File: src/rtl/jk_excitation_driver.sv
`default_nettype none
// ---------------------------------------------------------------------------
// jk_excitation_driver - drives J/K of an external JK bank toward a target word
// and verifies the Q readback.                                      Rev 1.0
// ---------------------------------------------------------------------------
module jk_excitation_driver #(
   parameter int WIDTH       = 4,
   parameter int TOGGLE_MODE = 0,
   parameter int SETTLE      = 1
) (
   input  logic             clk,
   input  logic             rst,
   input  logic             tgt_valid,
   output logic             tgt_ready,
   input  logic [WIDTH-1:0] tgt_data,
   input  logic [WIDTH-1:0] q_in,
   output logic [WIDTH-1:0] j_out,
   output logic [WIDTH-1:0] k_out,
   output logic             ff_en,
   output logic             done,
   output logic             err,
   output logic [WIDTH-1:0] err_mask,
   output logic [7:0]       xfer_count,
   output logic [7:0]       err_count
);

   localparam logic [3:0] C_SETTLE_LOAD = 4'(SETTLE - 1);

   typedef enum logic [1:0] {
      S_IDLE        = 2'd0,
      S_DRIVE       = 2'd1,
      S_SETTLE_WAIT = 2'd2,
      S_CHECK       = 2'd3
   } state_t;

   state_t           r_state;
   state_t           w_next;
   logic [WIDTH-1:0] r_tgt;
   logic [WIDTH-1:0] r_j;
   logic [WIDTH-1:0] r_k;
   logic [3:0]       r_settle_cnt;
   logic [WIDTH-1:0] r_err_mask;
   logic [7:0]       r_xfer;
   logic [7:0]       r_errc;
   logic [WIDTH-1:0] w_j;
   logic [WIDTH-1:0] w_k;
   logic             w_accept;

   generate
      if (TOGGLE_MODE != 0) begin : g_toggle
         assign w_j = tgt_data ^ q_in;
         assign w_k = tgt_data ^ q_in;
      end else begin : g_setreset
         // Don't-care terms resolved to 0 so J=K=1 can never be driven.
         assign w_j = tgt_data & ~q_in;
         assign w_k = q_in & ~tgt_data;
      end
   endgenerate

   always_ff @(posedge clk or posedge rst) begin
      if (rst) begin
         r_state <= S_IDLE;
      end else begin
         r_state <= w_next;
      end
   end

   always_comb begin
      w_next    = r_state;
      tgt_ready = 1'b0;
      ff_en     = 1'b0;
      done      = 1'b0;
      case (r_state)
         S_IDLE: begin
            tgt_ready = ~rst;
            if (tgt_valid) begin
               w_next = S_DRIVE;
            end
         end
         S_DRIVE: begin
            ff_en  = 1'b1;
            w_next = S_SETTLE_WAIT;
         end
         S_SETTLE_WAIT: begin
            if (r_settle_cnt == 4'd0) begin
               w_next = S_CHECK;
            end
         end
         S_CHECK: begin
            done   = 1'b1;
            w_next = S_IDLE;
         end
         default: w_next = S_IDLE;
      endcase
   end

   assign w_accept = tgt_valid & tgt_ready;
   assign err      = done & (q_in != r_tgt);

   always_ff @(posedge clk or posedge rst) begin
      if (rst) begin
         r_tgt        <= '0;
         r_j          <= '0;
         r_k          <= '0;
         r_settle_cnt <= 4'd0;
         r_err_mask   <= '0;
         r_xfer       <= 8'd0;
         r_errc       <= 8'd0;
      end else begin
         // Excitation is captured at accept so it is presented only during DRIVE.
         r_j <= w_accept ? w_j : '0;
         r_k <= w_accept ? w_k : '0;
         if (w_accept) begin
            r_tgt <= tgt_data;
         end
         if (r_state == S_DRIVE) begin
            r_settle_cnt <= C_SETTLE_LOAD;
         end else if (r_state == S_SETTLE_WAIT && r_settle_cnt != 4'd0) begin
            r_settle_cnt <= r_settle_cnt - 4'd1;
         end
         if (r_state == S_CHECK) begin
            r_err_mask <= q_in ^ r_tgt;
            r_xfer     <= r_xfer + 8'd1;
            if (err && r_errc != 8'hFF) begin
               r_errc <= r_errc + 8'd1;
            end
         end
      end
   end

   assign j_out      = r_j;
   assign k_out      = r_k;
   assign err_mask   = r_err_mask;
   assign xfer_count = r_xfer;
   assign err_count  = r_errc;

endmodule
`default_nettype wire

File: config.mk
export PLATFORM = ihp-sg13g2
export DESIGN_NAME = jk_excitation_driver
export DESIGN_NICKNAME = d
export VERILOG_FILES = /design/src/rtl/jk_excitation_driver.sv
export SDC_FILE = /design/constraint.sdc
export NUM_CORES = 1
export LEC_CHECK = 0
export BUFFER_PORTS_ARGS = -buffer_cell sg13g2_buf_1
export CAP_MARGIN = 20
export CORE_ASPECT_RATIO = 1.2
export CORE_UTILIZATION = 50
export CTS_CLUSTER_SIZE = 4
export DETAILED_ROUTE_END_ITERATION = 10
export GPL_ROUTABILITY_DRIVEN = 0
export PLACE_DENSITY = 0.84
export RECOVER_POWER = 25
export SYNTH_ARGS = -nofsm -noshare
export SYNTH_HDL_FRONTEND = slang
export SYNTH_SLANG_ARGS = --single-unit
File: constraint.sdc
create_clock -name clk -period 2.9 [get_ports clk]
set_input_delay 0 -clock clk [delete_from_list [all_inputs] [get_ports clk]]
set_output_delay 0 -clock clk [all_outputs]
set_load 0.05 [all_outputs]
==> results of run 1 <==
## final timing paths
path,to,slack [ns],from
max,k_out[3],1.37,r_state[1]
min,r_tgt[1],0.06,rst
max reg2reg,k_out[3],1.37,r_state[1]
min reg2reg,xfer_count[7],0.28,xfer_count[7]
max in group asynchronous,err_count[5],2.21,rst
min in group asynchronous,r_state[1],0.10,rst
## cells in the mapped netlist
cell type | count | area share (%)
nor4_1 | 4 | 1.4
and2_1 | 2 | 0.60
a21oi_1 | 2 | 0.60
a22oi_1 | 3 | 1.1
buf_1 | 2 | 0.48
xor2_1 | 8 | 3.8
inv_1 | 12 | 2.2
nand2b_1 | 1 | 0.30
o21ai_1 | 12 | 3.6
and4_1 | 2 | 0.96
xnor2_1 | 11 | 5.3
nand2_1 | 16 | 3.8
nor2_1 | 8 | 1.9
dfrbpq_1 | 38 | 61
a21o_1 | 1 | 0.42
buf_8 | 1 | 0.78
buf_4 | 2 | 0.96
nand2_2 | 2 | 0.72
or2_1 | 2 | 0.60
and4_2 | 1 | 0.54
nand3_1 | 5 | 1.5
nor3_1 | 13 | 3.9
inv_4 | 1 | 0.36
mux2_1 | 1 | 0.60
nand4_1 | 5 | 1.8
nor2b_1 | 2 | 0.60
## per-stage QoR
step	utilization (%)	hold slack (ns)	area (um^2)
6_report	63.5	0.0599	3720
5_1_grt	63.5	0.0649	3720
4_1_cts	63.5	0.0478	3720
3_5_place_dp	57.2	0.135	3350
3_3_place_gp	57.2	0.133	3350
2_1_floorplan	-	0.0581	3040
## layout make-up
cell class	instances	area [um^2]
repair buffers	67	613
flip-flops and latches	38	1860
inverters	13	76.2
clock buffers	9	131
fillers	299	2140
clock inverters	2	10.9
multi-input cells	101	1030
## cells by family after synthesis
family	count (synthesis)	synth area share, %
AND/OR/NAND/NOR	63	18.6
flip-flops	38	61.3
XOR/XNOR	19	9.08
AO/OA/AOI/OAI	18	5.67
buffers and inverters	18	4.72
multiplexers	1	0.597
## flip-flops by register name (all words and copies together), names as in the netlist
signal / cells
err_count: 8
r_state: 2
r_tgt: 4
xfer_count: 8
r_settle_cnt: 4
k_out: 4
j_out: 4
err_mask: 4
## power groups by stage
stage | combinational [mW] | sequential (mW) | clock [mW]
after global routing | 0.610 | 1.05 | 0.254
after floorplan | 0.258 | 1.20 | 0
final | 0.566 | 1.03 | 0.226
after detailed placement | 0.557 | 1.04 | 0
after CTS | 0.570 | 1.03 | 0.231
after global placement | 0.549 | 1.03 | 0
## worst min-delay path, stage by stage
cell and delay [ns]:
buf_1 0.07, nor3_1 0.06, nand2_2 0.07, o21ai_1 0.06
## routing by layer
metal   vias up  global-route usage [%]  routed length (um)
Metal5        -                       0                   0
Metal4        0                       0                 169
Metal3       40                    8.35                2080
Metal2      578                    17.2                2990
Metal1      704                       -                   -
==> summary.txt, run 1 <==
CTS
  • Post-CTS Hold Buffers: 14
  • Setup Buffers After CTS: 0
  • CTS tree: done
  • H-tree depth: 3
  • Root Driver: buf_4
  • Max Root-Sink Buffers: 2
  • PostCTS Resize Cnt: 0
  • Clock latency on the worst-skew pair: 0.22 ns
  • Clk slew on worst S/H paths: 0.04 ns
  • Cts bufs inserted: 9
  • Clk sinks: 38

Timing
  • Fin Clk Skew: 0.00285 ns
  • Tcrit/Tclk final: 52.6%
  • Fin Setup TNS: 0 ns
  • # setup viols final: 0
  • Hold Fails Final Rpt: 0
  • Max-Slew Margin vs Limit: 90.4%
  • Max Slew Vio Count: 0
  • RSZ-0062 raised after global routing: false
  • Setup WS post-layout: 1.37 ns
  • F_max: 656 MHz
  • Worst Max-Slew Pin Slew: 0.241 ns
  • Pins over their fanout limit: 0
  • Minimum clock period: 1.53 ns

Floorplan
  • # Taps: 0
  • Rows: 22
  • Core area: 5870 um^2
  • Initial core utilization: 51.8%
  • Die Y: 120 um
  • Die area: 12800 um^2
  • Ports: 43
  • Die X: 106 um

Routing
  • DR iter-0 viols: 53
  • # DRC: 0
  • Total length of routed wires: 5240 um
  • Vias after detailed routing: 1322
  • First drt pass iteration count: 4
  • Antenna Nets Post-Route: 0
  • Routed WL per cell: 22.8 um
  • Average via count per standard cell: 5.75

Critical path
  • Crit. End Element: register
  • CP top delay family: buffers and inverters
  • Worst Path Buf+Inv: 3
  • Slowest CP cell: dlygate4sd3_1
  • CP Launch Type: register
  • Crit path DAT: 1.63 ns
  • Critical path cell sequence: buf_1 -> nor3_1 -> nand2_2 -> buf_1 -> nor3_1 -> dlygate4sd3_1
  • Worst Path Class, Setup: reg -> reg
  • Largest stage delay on the critical path: 0.40 ns
  • Critical Path RT: 3.01 ns
  • Reg2Reg Depth: 6
  • Critical path depth in cells: 6
  • Crit-path max FO: 8

Synthesis
  • Synthesized area: 3040 um^2
  • Ys Warns: 1
  • Distinct cells, synth: 26
  • Post-Syn Nets: 168
  • Syn Area/Cell: 19.3 um^2
  • Mapped Cells: 157
  • Synth Register Bits: 38
  • Register area share after synthesis: 61.3%

Job
  • Max cap viols: 0

Placed design
  • Cell total after placement: 205
  • DP Worst Slack: 1.60 ns
  • Number of port buffers: 42
  • Post-DP HPWL: 3910 um

Cells and area
  • Most frequent cells in the layout: buf_1 (53), dfrbpq_1 (38), nand2_1 (16), inv_1 (14), dlygate4sd3_1 (14)
  • Area growth from synthesis to layout: 22.6%
  • Share of layout cells above drive strength 1: 5.65%
  • Ant diodes: 0
  • Final instance count without filler cells: 230
  • Most common cell after layout, fill and taps aside: buf_1
  • Final nets: 241

Power and ir drop
  • Cell Int Power: 1.21 mW
  • Max VDD drop: 1.80 mV
  • Comb power frac: 31.1%
  • Sequential Power Share: 56.5%
  • Pleak: 154 nW
  • Clock share of power: 12.4%
  • Power per cell area: 489 nW/um^2
  • Sw power: 614 uW
  • Overall power: 1.82 mW
  • Sw Share: 33.7%

Global route
  • Total track usage: 6.12%
  • Initial antenna violation count: 0
  • Largest net degree at the start of global routing: 9
  • Vias in the first global route: 1267
  • Total gr overflow: 0
  • First-pass GRT wire length: 8190 um

Worst hold path
  • HP Class: in -> reg
  • Worst hold stages: 4

Run status
  • Status: finished, final reports clean
(Power assumes the default switching activity.)
==> run 2, diff against run 1 <==
Settings changed: ABC_AREA set to 1, CORE_UTILIZATION 50 to 48.
Clock period 2.9 ns to 1.3 ns, I/O delays scaled along.
==> run 2 against run 1 <==
- cell count increased by 14%
- area after synthesis grew 3.4%
- critical path depth increased by 2
- sequential power rose by 110%
- clock-buffer cell count unchanged
==> summary.txt, run 2 <==
CTS
  • H-tree depth: 3 (unchanged)
  • Clock latency on the worst-skew pair: 0.22 ns (about the same)
  • Max Root-Sink Buffers: 2 (unchanged)
  • Cts bufs inserted: 9 (unchanged)
  • CTS tree: done
  • Clk sinks: 38 (unchanged)
  • Clk slew on worst S/H paths: 0.04 ns (about the same)
  • Root Driver: buf_4

Power and ir drop
  • Power per cell area: 988 nW/um^2 (+100%)
  • Max VDD drop: 25.0 mV (+1300%)
  • Overall power: 3.81 mW (+110%)
  • Pleak: 177 nW (+15%)

Global route
  • Total track usage: 5.58% (-0.54 points)
  • Total gr overflow: 0 (unchanged)
  • Vias in the first global route: 1331 (+5.1%)
  • Largest net degree at the start of global routing: 9 (unchanged)
  • Initial antenna violation count: 0 (unchanged)
  • First-pass GRT wire length: 8280 um (+1.1%)

Cells and area
  • Final Cell Area: 3860 um^2 (+3.6%)
  • Ant diodes: 0 (unchanged)
  • Share of layout cells above drive strength 1: 6.87% (+1.2 points)
  • Area growth from synthesis to layout: 22.8%
  • Most common cell after layout, fill and taps aside: buf_1
  • Most frequent cells in the layout: buf_1 (53), nand2_1 (41), dfrbpq_1 (38), inv_1 (23), nor2_1 (22)
  • Final nets: 273 (+13%)

Job
  • Max cap viols: 0 (unchanged)

Floorplan
  • Core area: 6380 um^2 (+8.8%)
  • Die area: 13500 um^2 (+5.3%)
  • Die Y: 124 um (+2.7%)
  • Initial core utilization: 49.2% (-2.6 points)
  • Ports: 43 (unchanged)
  • Die X: 109 um (+2.5%)
  • # Taps: 0 (unchanged)
  • Rows: 23 (+4.5%)

Synthesis
  • Post-Syn Nets: 198 (+18%)
  • Register area share after synthesis: 59.3% (-2.0 points)
  • Ys Warns: 1 (unchanged)
  • Mapped Cells: 187 (+19%)
  • Top-area cell type share of the netlist area: 59.3% (-2.0 points)
  • Synthesized area: 3140 um^2 (+3.4%)
  • Distinct cells, synth: 21 (-19%)
  • Synth top cells by count: nand2_1 (41), dfrbpq_1 (38), nor2_1 (22), inv_1 (21), xnor2_1 (10)
  • Post-synth top area cell: dfrbpq_1
  • Count leader, synth: nand2_1
  • Syn Area/Cell: 16.8 um^2 (-13%)
  • Most common flop cell mapped by yosys: dfrbpq_1
  • Most area-consuming cells after synthesis: dfrbpq_1 (59%), nand2_1 (9.5%), nor2_1 (5.1%)
  • Synth Register Bits: 38 (unchanged)

Placed design
  • Number of port buffers: 42 (unchanged)
  • DP Worst Slack: 0.251 ns (-1.35 ns)
  • Post-DP HPWL: 3970 um (+1.6%)
  • Post-DP Area: 3520 um^2 (+4.9%)

Worst hold path
  • HP Class: in -> reg
  • Worst hold stages: 3 (-1)

Critical path
  • Crit path DAT: 1.18 ns (-0.45 ns)
  • Worst Path Class, Setup: in -> out
  • Critical Path RT: 1.30 ns (-1.71 ns)
  • Slowest CP cell: dlygate4sd3_1
  • Critical path cell sequence: dlygate4sd3_1 -> buf_1 -> xnor2_1 -> nand2_1 -> nor2_1 -> nor2_2 -> buf_1 -> buf_2
  • Worst Path Buf+Inv: 4 (+1)
  • Most frequent CP cell: buf_1
  • Crit. End Element: output pin
  • Crit-path max FO: 5 (-3)
  • CP top delay family: buffers and inverters
  • Largest stage delay on the critical path: 0.37 ns (-0.03 ns)
  • Critical path depth in cells: 8 (+2)
  • CP Launch Type: input pin
  • Reg2Reg Depth: 4 (-2)

Routing
  • Antenna Nets Post-Route: 0 (unchanged)
  • DR iter-0 viols: 57 (+7.5%)
  • Total length of routed wires: 5250 um (+0.25%)
  • Average via count per standard cell: 5.16 (-10%)
  • Vias after detailed routing: 1353 (+2.3%)
  • # DRC: 0 (unchanged)
  • First drt pass iteration count: 4 (unchanged)
  • Routed WL per cell: 20.0 um (-12%)

Timing
  • Pins over their fanout limit: 0 (unchanged)
  • Tcrit/Tclk final: 90.8%
  • Minimum clock period: 1.18 ns
  • # setup viols final: 0 (unchanged)
  • RSZ-0062 raised after global routing: false
  • Worst Max-Slew Pin Slew: 0.238 ns (-0.00278 ns)
  • Max-Slew Margin vs Limit: 90.5% (+0.11 points)
  • Fin Setup TNS: 0 ns (unchanged)
  • Fin Clk Skew: 0.00464 ns (+0.00179 ns)
  • Setup WS post-layout: 0.120 ns (-1.25 ns)
  • F_max: 847 MHz
  • Hold Fails Final Rpt: 0 (unchanged)
  • Max Slew Vio Count: 0 (unchanged)

Run status
  • Status: finished, final reports clean
## run 2: cell types whose count changed after synthesis, sizes merged, moves of 4 or more
| cell | change |
|---|---|
| nand3 | +4 |
| nor4 | -4 |
| a21oi | +5 |
| nor2 | +15 |
| inv | +10 |
| nand2 | +26 |
| nor3 | -5 |
## run 2: power breakdown
group | switching (mW) | internal [mW]
logic | 0.817 | 0.335
clock network | 0.245 | 0.258
registers | 0.160 | 2.00
total | 1.22 | 2.59
## run 2: worst paths after layout
check | end | slack [ns] | from
worst max-delay path | err | 0.12 | q_in[0]
worst min-delay path | r_state[0] | 0.02 | tgt_valid
worst max register to register | j_out[3] | 0.17 | r_state[1]
worst min register to register | r_settle_cnt[3] | 0.28 | r_settle_cnt[3]
max in group asynchronous | k_out[1] | 0.67 | rst
min in group asynchronous | xfer_count[0] | 0.15 | rst
## run 2: layer usage
metal | wire length, um | share of wire (%) | up-vias | GRT usage, %
Metal5 | 0 | 0 | - | 0
Metal3 | 1890 | 36 | 29 | 7.10
Metal1 | - | - | 772 | -
Metal4 | 118 | 2.2 | 0 | 0
Metal2 | 3240 | 62 | 552 | 16.6
## run 2: stage by stage
stage | util (%) | std cells | hold WS [ns]
after floorplan | - | 187 | 0.0559
after global routing | 60.4 | 262 | 0.0194
after CTS | 60.4 | 262 | 0.00428
after global placement | 55.1 | 239 | 0.134
after detailed placement | 55.1 | 239 | 0.134
final | 60.4 | 262 | 0.0165
## run 2: worst min-delay path, cell delays in order
cell and delay (ns):
buf_1 0.07, o21ai_1 0.09, nor2_1 0.04
## run 2: cells by family after synthesis
| kind of cell | count (synthesis) | synth area share (%) |
|---|---|---|
| and+or+nand+nor | 91 | 23.5 |
| DFF | 38 | 59.3 |
| buffers and inverters | 25 | 4.79 |
| AOI/OAI and AO/OA | 17 | 5.03 |
| xor gates and xnor gates | 16 | 7.39 |
## run 2: final cells by class
class / count / area, um^2
fillers: 338 / 2530
flip-flops and latches: 38 / 1860
multi-input cells: 124 / 1140
repair buffers: 66 / 590
clock buffers: 9 / 131
inverters: 23 / 129
clock inverters: 2 / 10.9
## run 2: timing repair
| item | in CTS | in global routing |
|---|---|---|
| hold buffers | 12 | 0 |
| resized for setup | 0 | 1 |
| setup buffers | 0 | 0 |
| endpoints found under the hold margin | 12 | 0 |
| setup endpoints to repair | 0 | 1 |
==> run 3, diff against run 2 <==
==> constraint.sdc (replaced) <==
create_clock -name clk -period 1.3 [get_ports clk]
set_input_delay 0 -clock clk [delete_from_list [all_inputs] [get_ports clk]]
set_output_delay 0 -clock clk [all_outputs]
set_load 0.1 [all_outputs]
==> run 3 against run 2 <==
- cell area increased by 0.75%
- hold slack got worse by 0.0080 ns
- global-route usage increased by 0.42 points
- critical endpoint is now j_out[3]
==> summary.txt, run 3 (same netlist as run 2, synthesis figures left out) <==
Power and ir drop
  • Pleak: 175 nW (-1.2%)
  • Overall power: 4.35 mW (+14%)
  • Sequential Power Share: 49.8% (-6.8 points)
  • Max VDD drop: 10.9 mV (-56%)
  • Sw power: 1.71 mW (+40%)
  • Comb power frac: 37.1% (+6.9 points)
  • Cell Int Power: 2.64 mW (+2.0%)
  • Power per cell area: 1120 nW/um^2 (+13%)
  • Clock share of power: 13.1% (about the same)
  • Sw Share: 39.3% (+7.2 points)

Routing
  • Vias after detailed routing: 1417 (+4.7%)
  • Antenna Nets Post-Route: 0 (unchanged)
  • Metal4 wire len: 204 um (+73%)
  • Max Used Layer: Metal4
  • Metal3 wire length: 1920 um (+1.4%)
  • Metal2 wire length: 3400 um (+4.8%)
  • Average via count per standard cell: 5.35 (+3.5%)
  • First drt pass iteration count: 4 (unchanged)
  • Routed WL per cell: 20.8 um (+3.9%)
  • DR iter-0 viols: 44 (-23%)
  • # DRC: 0 (unchanged)
  • Total length of routed wires: 5520 um (+5.1%)

Cells and area
  • Final nets: 271 (-0.73%)
  • Final instance count without filler cells: 265 (+1.1%)
  • Most common cell after layout, fill and taps aside: buf_1
  • Area of the multi-input gates: 1140 um^2 (unchanged)
  • Share of layout cells above drive strength 1: 8.30% (+1.4 points)
  • Register area: 1870 um^2 (+0.29%)
  • Area growth from synthesis to layout: 23.7%
  • Fillers: 347 (+2.7%)
  • Ant diodes: 0 (unchanged)
  • Most frequent cells in the layout: buf_1 (55), nand2_1 (41), dfrbpq_1 (35), inv_1 (23), nor2_1 (22)

Global route
  • Vias in the first global route: 1402 (+5.3%)
  • First-pass GRT wire length: 8700 um (+5.0%)
  • Total gr overflow: 0 (unchanged)
  • Initial antenna violation count: 0 (unchanged)
  • Total track usage: 6.00% (+0.42 points)
  • Largest net degree at the start of global routing: 9 (unchanged)

Critical path
  • CP Launch Type: register
  • Critical path cell sequence: nor3_2 -> nand2_2 -> nor3_1 -> dlygate4sd3_1
  • Reg2Reg Depth: 4 (unchanged)
  • Slowest CP cell: dlygate4sd3_1
  • Worst r2r src: r_state[1]
  • Critical Path RT: 1.40 ns (+0.10 ns)
  • Crit. End Element: register
  • Crit path DAT: 1.26 ns (+0.08 ns)
  • FF-to-FF End: j_out[3]
  • Largest stage delay on the critical path: 0.40 ns (+0.03 ns)
  • Crit-path max FO: 7 (+2)
  • Worst Path Class, Setup: reg -> reg
  • FF-to-FF setup slack: 0.14 ns (-0.03 ns)

Worst hold path
  • Worst hold endpoint: r_state[0]
  • Worst hold stages: 3 (unchanged)
  • HP Class: in -> reg
  • Hold Startpoint: tgt_valid

CTS
  • Cts bufs inserted: 9 (unchanged)
  • Clock latency on the worst-skew pair: 0.22 ns (about the same)
  • H-tree depth: 3 (unchanged)
  • Max Root-Sink Buffers: 2 (unchanged)
  • Clk slew on worst S/H paths: 0.04 ns (about the same)
  • Root Driver: buf_4
  • Clk sinks: 38 (unchanged)
  • CTS tree: done

Placed design
  • Cell total after placement: 237 (-0.84%)
  • Post-DP HPWL: 4230 um (+6.5%)
  • Number of port buffers: 42 (unchanged)

Timing
  • Fin Clk Skew: 0.00544 ns (+0.000794 ns)
  • Tcrit/Tclk final: 89.3% (-1.5 points)
  • # setup viols final: 0 (unchanged)
  • Minimum clock period: 1.16 ns (-0.0200 ns)
  • Hold_ws: 0.00841 ns (-0.00805 ns)
  • Pins over their fanout limit: 0 (unchanged)
  • Hold Fails Final Rpt: 0 (unchanged)
  • Worst Max-Slew Pin Slew: 0.434 ns (+0.196 ns)
  • RSZ-0062 raised after global routing: false
  • F_max: 862 MHz (+1.7%)
  • Max-Slew Margin vs Limit: 82.7% (-7.8 points)
  • Max Slew Vio Count: 0 (unchanged)

Run status
  • Status: finished, final reports clean

Floorplan
  • Ports: 43 (unchanged)
  • Rows: 23 (unchanged)
  • Die area: 13500 um^2 (unchanged)
  • # Taps: 0 (unchanged)
  • Die X: 109 um (unchanged)
  • Core area: 6380 um^2 (unchanged)
  • Die Y: 124 um (unchanged)
  • Initial core utilization: 49.2% (unchanged)

Job
  • Max cap viols: 0 (unchanged)
## run 3: changes by cell type in the layout (fill, tap and decap cells not counted)
| cell | delta |
|---|---|
| dfrbpq_2 | +3 |
| dfrbpq_1 | -3 |
| buf_1 | +2 |
| buf_2 | +1 |
## run 3: cell type report
class,instances,share of cell area [%]
clock buffer,14,4.30
clock inverter,2,0.280
inverter,23,3.31
multi-input combinational,124,29.2
sequential,38,48.0
timing repair buffer,64,14.8
## run 3: repair_timing
item / CTS / global route
setup buffers: 0 / 0
endpoints found under the hold margin: 12 / 1
setup endpoints to repair: 0 / 0
resized for setup: 0 / 0
hold buffers: 11 / 1
## run 3: power by group through the flow
stage	clock (mW)	sequential [mW]	combinational, mW
2_1_floorplan	0	2.85	0.630
3_3_place_gp	0	2.17	1.58
3_5_place_dp	0	2.19	1.61
4_1_cts	0.582	2.17	1.63
5_1_grt	0.636	2.19	1.72
6_report	0.570	2.17	1.61
## run 3: layer usage
metal | vias up | global-route usage, %
Metal1 | 770 | -
Metal2 | 602 | 18.4
Metal3 | 45 | 7.20
Metal4 | 0 | 0.0357
Metal5 | - | 0
## run 3: how the worst max path moves through the flow
stage                       start              end  slack [ns]
floorplan              r_state[0]  r_settle_cnt[0]       -0.01
global placement    xfer_count[0]    xfer_count[7]        0.32
detailed placement     r_state[1]    xfer_count[7]        0.27
CTS                    r_state[1]         k_out[0]        0.16
global route           r_state[1]         j_out[3]        0.06
finish                 r_state[1]         j_out[3]        0.14
## run 3: worst max-delay path, delay by kind of cell (launching register included)
kind                   cells  cell delay [ns]
buffers and inverters      1             0.40
AND/OR/NAND/NOR            3             0.42
flip-flops                 1             0.22
## run 3: metrics by stage
stage,cell area (um^2),utilization (%),worst slack [ns],setup TNS [ns]
3_3_place_gp,3510,55.0,0.325,0
5_1_grt,3890,60.9,0.0644,0
4_1_cts,3870,60.6,0.158,0
6_report,3890,60.9,0.140,0
3_5_place_dp,3510,55.0,0.268,0
2_1_floorplan,3150,-,-0.0122,-0.0122
